===== config.mk =====
export PLATFORM = asap7
export DESIGN_NAME = branch_predictor
export DESIGN_NICKNAME = d
export VERILOG_FILES = /design/src/rtl/bp_pkg.sv /design/src/rtl/branch_predictor_sat_ctr.sv /design/src/rtl/branch_predictor.sv
export SDC_FILE = /design/constraint.sdc
export NUM_CORES = 2
export LEC_CHECK = 0
export BUFFER_PORTS_ARGS = -buffer_cell BUFx3_ASAP7_75t_R
export CAP_MARGIN = 20
export CORE_MARGIN = 1
export CORE_UTILIZATION = 48
export CORNER = BC
export CTS_BUF_LIST = BUFx4_ASAP7_75t_R BUFx8_ASAP7_75t_R
export DETAILED_ROUTE_END_ITERATION = 10
export PLACE_DENSITY = 0.68
export SLEW_MARGIN = 20
export SYNTH_ARGS = -nofsm -noshare
export SYNTH_HDL_FRONTEND = slang
export SYNTH_SLANG_ARGS = --single-unit

===== constraint.sdc =====
# times in ps, capacitances in fF
create_clock -name clk_i -period 2510 [get_ports clk_i]
set_clock_uncertainty 20 [all_clocks]
set_input_delay 125.5 -clock clk_i [delete_from_list [all_inputs] [get_ports clk_i]]
set_output_delay 125.5 -clock clk_i [all_outputs]
set_load 5 [all_outputs]

===== src/rtl/bp_pkg.sv =====
// Shared constants, entry layout and PC field helpers for the branch predictor.
package bp_pkg;

  // 2-bit saturating counter states; bit 1 set means predict taken.
  localparam logic [1:0] SNT = 2'b00;
  localparam logic [1:0] WNT = 2'b01;
  localparam logic [1:0] WT  = 2'b10;
  localparam logic [1:0] ST  = 2'b11;

  localparam int unsigned BP_ADDR_W  = 32;
  localparam int unsigned BP_ENTRIES = 16;
  localparam int unsigned BP_IDX_W   = $clog2(BP_ENTRIES);
  localparam int unsigned BP_TAG_W   = BP_ADDR_W - BP_IDX_W - 2;

  // Entry layout at the default geometry.
  typedef struct packed {
    logic                 valid;
    logic [BP_TAG_W-1:0]  tag;
    logic [1:0]           ctr;
    logic [BP_ADDR_W-1:0] target;
  } bp_entry_t;

  // Width-generic field extraction; callers keep the low bits they need.
  function automatic logic [63:0] bp_index(input logic [63:0] pc, input int unsigned idx_w);
    logic [63:0] mask;
    mask = (64'd1 << idx_w) - 64'd1;
    return (pc >> 2) & mask;
  endfunction

  function automatic logic [63:0] bp_tag(input logic [63:0] pc, input int unsigned idx_w);
    return pc >> (idx_w + 2);
  endfunction

endpackage


===== src/rtl/branch_predictor_sat_ctr.sv =====
// Next-state function of the 2-bit saturating direction counter.
module bp_sat_ctr
  import bp_pkg::*;
(
  input  logic [1:0] ctr_i,
  input  logic       taken_i,
  output logic [1:0] ctr_o
);

  always_comb begin
    ctr_o = ctr_i;
    if (taken_i) begin
      if (ctr_i != ST) ctr_o = ctr_i + 2'd1;
    end else begin
      if (ctr_i != SNT) ctr_o = ctr_i - 2'd1;
    end
  end

endmodule


===== src/rtl/branch_predictor.sv =====
// Direct-mapped branch history table with target buffer; lookup in IF, training in ID.
// Define BP_STATS_EN to add saturating branch / mispredict counters as outputs.
module branch_predictor
  import bp_pkg::*;
#(
  parameter int unsigned ENTRIES = 16,
  parameter int unsigned ADDR_W  = 32
) (
  input  logic              clk_i,
  input  logic              rst_i,
  input  logic              start_i,
  input  logic              clear_i,
  input  logic [ADDR_W-1:0] if_pc_i,
  output logic              pred_taken_o,
  output logic [ADDR_W-1:0] pred_target_o,
  input  logic              upd_valid_i,
  input  logic [ADDR_W-1:0] upd_pc_i,
  input  logic              upd_taken_i,
  input  logic [ADDR_W-1:0] upd_target_i,
  input  logic              upd_pred_i,
  output logic              mispredict_o
`ifdef BP_STATS_EN
  ,
  output logic [31:0]       stat_branches_o,
  output logic [31:0]       stat_mispredicts_o
`endif
);

  localparam int unsigned IDX_W = $clog2(ENTRIES);
  localparam int unsigned TAG_W = ADDR_W - IDX_W - 2;

  // Table storage, one field per array
  logic [ENTRIES-1:0] valid_q, valid_d;
  logic [TAG_W-1:0]   tag_q    [ENTRIES];
  logic [TAG_W-1:0]   tag_d    [ENTRIES];
  logic [1:0]         ctr_q    [ENTRIES];
  logic [1:0]         ctr_d    [ENTRIES];
  logic [ADDR_W-1:0]  target_q [ENTRIES];
  logic [ADDR_W-1:0]  target_d [ENTRIES];

  logic [63:0]      if_idx_full, if_tag_full, upd_idx_full, upd_tag_full;
  logic [IDX_W-1:0] if_idx, upd_idx;
  logic [TAG_W-1:0] if_tag, upd_tag;
  logic             if_hit, upd_hit, upd_accept;
  logic [1:0]       upd_ctr_next;
  logic             unused_addr_hi;

  assign if_idx_full  = bp_index(64'(if_pc_i), IDX_W);
  assign if_tag_full  = bp_tag(64'(if_pc_i), IDX_W);
  assign upd_idx_full = bp_index(64'(upd_pc_i), IDX_W);
  assign upd_tag_full = bp_tag(64'(upd_pc_i), IDX_W);

  assign if_idx  = if_idx_full[IDX_W-1:0];
  assign if_tag  = if_tag_full[TAG_W-1:0];
  assign upd_idx = upd_idx_full[IDX_W-1:0];
  assign upd_tag = upd_tag_full[TAG_W-1:0];

  assign unused_addr_hi = ^{if_idx_full[63:IDX_W], if_tag_full[63:TAG_W],
                            upd_idx_full[63:IDX_W], upd_tag_full[63:TAG_W]};

  // Lookup reads the registered table, so a same-cycle update is not seen yet.
  assign if_hit        = valid_q[if_idx] && (tag_q[if_idx] == if_tag);
  assign pred_taken_o  = start_i && if_hit && ctr_q[if_idx][1];
  assign pred_target_o = pred_taken_o ? target_q[if_idx] : if_pc_i + ADDR_W'(4);

  assign upd_accept   = upd_valid_i && start_i;
  assign upd_hit      = valid_q[upd_idx] && (tag_q[upd_idx] == upd_tag);
  assign mispredict_o = upd_accept && (upd_taken_i != upd_pred_i);

  bp_sat_ctr u_sat_ctr (
    .ctr_i   (ctr_q[upd_idx]),
    .taken_i (upd_taken_i),
    .ctr_o   (upd_ctr_next)
  );

  always_comb begin
    valid_d  = valid_q;
    tag_d    = tag_q;
    ctr_d    = ctr_q;
    target_d = target_q;
    if (clear_i) begin
      valid_d = '0;
      for (int unsigned i = 0; i < ENTRIES; i++) ctr_d[i] = WNT;
    end else if (upd_accept) begin
      if (upd_hit) begin
        ctr_d[upd_idx] = upd_ctr_next;
        if (upd_taken_i) target_d[upd_idx] = upd_target_i;
      end else if (upd_taken_i) begin
        // Taken miss allocates, evicting any alias at this index.
        valid_d[upd_idx]  = 1'b1;
        tag_d[upd_idx]    = upd_tag;
        ctr_d[upd_idx]    = WT;
        target_d[upd_idx] = upd_target_i;
      end
    end
  end

  always_ff @(posedge clk_i or posedge rst_i) begin
    if (rst_i) begin
      valid_q <= '0;
      for (int unsigned i = 0; i < ENTRIES; i++) begin
        tag_q[i]    <= '0;
        ctr_q[i]    <= WNT;
        target_q[i] <= '0;
      end
    end else begin
      valid_q  <= valid_d;
      tag_q    <= tag_d;
      ctr_q    <= ctr_d;
      target_q <= target_d;
    end
  end

`ifdef BP_STATS_EN
  logic [31:0] stat_br_q, stat_br_d;
  logic [31:0] stat_mis_q, stat_mis_d;

  // Counters ignore clear_i; only rst_i zeroes them.
  always_comb begin
    stat_br_d  = stat_br_q;
    stat_mis_d = stat_mis_q;
    if (upd_accept && (stat_br_q != '1)) stat_br_d = stat_br_q + 32'd1;
    if (mispredict_o && (stat_mis_q != '1)) stat_mis_d = stat_mis_q + 32'd1;
  end

  always_ff @(posedge clk_i or posedge rst_i) begin
    if (rst_i) begin
      stat_br_q  <= '0;
      stat_mis_q <= '0;
    end else begin
      stat_br_q  <= stat_br_d;
      stat_mis_q <= stat_mis_d;
    end
  end

  assign stat_branches_o    = stat_br_q;
  assign stat_mispredicts_o = stat_mis_q;
`endif

endmodule


==> qor.txt <==
Largest net degree at the start of global routing - 136
# IOs - 137
Cts bufs inserted - 113
CP Data Required Time - 2365 ps
RSZ-0062 raised after global routing - false
Area Overhead vs Synth - 7.31%
Synth Flop Type - DFFASRHQNx1
Status - completed
CP max-delay cell - BUFx3
CP Max Fanout - 118
Crit path time final - 1100 ps
Min-delay worst type - reg -> reg
Period Utilization, post-route - 43.8%
Slew Viols, Final - 0
Reg clk slew, reported paths - 12 ps
Syn Inst Count - 6169
Max_cap viols - 0
Share of cells above drive strength 1 - 33.1%
IO Port Bufs - 134
Hold_buf cts - 0
Setup TNS - 0 ps
Die span in y - 44.3 um
GRT overflow - 0
Clock buffer depth - 3
Slowest Stage Delay on Critical Path - 81 ps
Setup crit end kind - output pin
Netlist cell types - 49
Seq/Total Area, Yosys - 43.0%
Clock sinks - 976
Post-route DRC - 0
WP buf/inv - 6
Resized Gates After CTS - 0
Endpoints failing setup - 0
Final-layout fill cell count - 9115
Crit Path Category - in -> out
Worst IR Drop VDD - 0.660 mV
First-pass GRT wire length - 37100 um
Die area - 0.00197 sq mm
Flops & latches, synth - 976
Clk Latency, worst-skew pair - 85 ps
Actual slew at the worst max-slew pin - 311 ps
Detail Route Antenna Nets - 0
Via count - 67200
Initial core utilization - 48.3%
Final net count - 6984
GRT Total Usage - 15.7%
Most frequent cells in the layout - OA21x2 (987), DFFASRHQNx1 (976), TIEHIx1 (976)
Power per cell area - 1570 mW/mm^2
Ys Warns - 1
Post-DR wirelength/cell - 3.61 um
Post-DR vias/cell - 9.14
CTS tree - done
Clock root buffer - BUFx8
Synthesized cell area - 860 sq um
Drt initial violations - 1914
Mean Syn Cell Area - 0.139 sq um
Placed cell area - 890 sq um
Static leakage - 518 nW
Post-CTS setup buffers - 0
Fmax - 909 MHz
Antenna Cells - 0
Most common cell after layout, fill and taps aside - OA21x2
Max_slew headroom - 2.74%
Post-route cell area - 923 sq um
Most used cell, CP - BUFx3
Area of the core - 0.00178 sq mm
Die width - 44.3 um
Final Hold Vio Count - 0
Crit-path leading delay family - buffers and inverters
DPL Wire Length - 14800 um
First-pass DRT Iterations - 5
Critical Path AT - 955 ps
Row count - 156
RePlAce Congestion - 0.607
CP cell instances - BUFx8 > BUFx3 > BUFx3 > BUFx6f > AND2x2 > AO221x1 > OA221x2 > AOI21x1 > XOR2x2 > AND4x1 > AND2x2 > NAND3x1 > INVx2 > OR2x2 > OA21x2 > BUFx3
Vias in the first global route - 55400
CTS HTree Levels - 3
Total Wirelength - 26500 um
Crit start category - primary input
Post-synth ARST share - 100%
-- layer usage --
metal  global-route usage [%]  vias to the layer above  wire, um
M7                          0                        -         0
M4                       5.18                      623      4350
M6                          0                        0         9
M3                       31.6                     6471     12900
M5                       3.95                       10      1070
M2                       36.3                    38300      8240
M1                          -                    21800         -
-- registers in the layout, indices dropped and copies added (netlist names) --
name	flops
target_q	512
tag_q	416
ctr_q	32
valid_q	16
-- cells by family (layout without fill, tap and decap cells) --
logic type      count (synthesis)  in the layout  synth area share (%)
fa+ha+maj                       2              2                0.0305
buf+inv                      1018            837                  7.50
flops                         976            976                  43.0
compound gates               2193           2193                  28.5
xor+xnor                       56             56                  1.05
other cells                     1            976               0.00508
simple gates                 1923           1923                  19.9
-- path summary, 6_finish.rpt --
kind                                                start                        end  slack (ps)  cells past startpoint
worst max-delay path                           if_pc_i[2]           pred_target_o[3]        1410                     16
worst min register to register  target_q[462]$_DFFE_PP0P_  target_q[462]$_DFFE_PP0P_          19                      1
min in group asynchronous                           rst_i     tag_q[391]$_DFFE_PP0P_          36                      2
worst max register to register     tag_q[113]$_DFFE_PP0P_     tag_q[201]$_DFFE_PP0P_        1893                     12
max in group asynchronous                           rst_i  target_q[323]$_DFFE_PP0P_        2121                      5
worst min-delay path            target_q[462]$_DFFE_PP0P_  target_q[462]$_DFFE_PP0P_          19                      1
-- worst register-to-register path, stage by stage (launching register included) --
cell,delay [ps]
DFFASRHQNx1,49
NAND2x1,8
OA211x2,28
OR3x1,26
AND3x1,15
OR4x1,32
AO221x1,32
AOI211x1,22
AND4x2,75
BUFx3,68
BUFx3,103
NOR2x2,79
OA21x2,52
-- cells in the mapped netlist, types with 12 or more instances --
cell | count | area [sq um]
OAI21x1 | 78 | 9.10
NOR2x1 | 111 | 9.71
AO31x2 | 16 | 3.73
AO221x1 | 23 | 3.35
OR4x1 | 41 | 4.18
AND4x1 | 20 | 2.04
OA22x2 | 28 | 4.08
NOR2x2 | 12 | 1.75
DFFASRHQNx1 | 976 | 370
OR3x1 | 475 | 41.6
AO21x1 | 333 | 29.1
BUFx2 | 517 | 37.7
OR2x2 | 37 | 3.24
INVx1 | 413 | 18.1
AND3x1 | 74 | 6.47
BUFx3 | 64 | 5.60
OA211x2 | 399 | 46.5
OA222x2 | 97 | 17.0
XNOR2x2 | 45 | 7.22
AOI211x1 | 36 | 6.30
NAND2x1 | 921 | 80.6
AOI21x1 | 153 | 17.8
OA21x2 | 987 | 101
AND2x2 | 202 | 17.7
-- metrics by stage --
step	utilization (%)	hold slack, ps	setup slack [ps]	std cells	power [mW]
after CTS	51.7	19.7	1494	7343	1.44
after floorplan	-	18.0	1091	7144	0.918
after detailed placement	50.0	19.5	1496	7146	0.936
after global placement	50.0	18.9	1499	7146	0.934
after global routing	51.8	20.3	1433	7354	1.48
final	51.8	19.5	1410	7354	1.45
-- final cells by class --
cell class | instances | area (sq um) | area share [%]
Multi-Input combinational cell | 4174 | 427 | 46.2
Clock inverter | 17 | 2.14 | 0.232
Inverter | 415 | 18.4 | 1.99
Timing Repair Buffer | 225 | 23.4 | 2.54
Tie cell | 976 | 42.7 | 4.62
Sequential cell | 976 | 370 | 40.1
Tap cell | 391 | 11.4 | 1.23
Clock buffer | 180 | 28.4 | 3.08
-- report_power, final --
group          switching [mW]  total, mW  internal [mW]  leakage (nW)
combinational           0.170      0.335          0.165           375
sequential             0.0402      0.600          0.559           118
clock                   0.224      0.515          0.291          25.4
total                   0.434       1.45           1.01           518
Power figures use the tool's default switching activity.
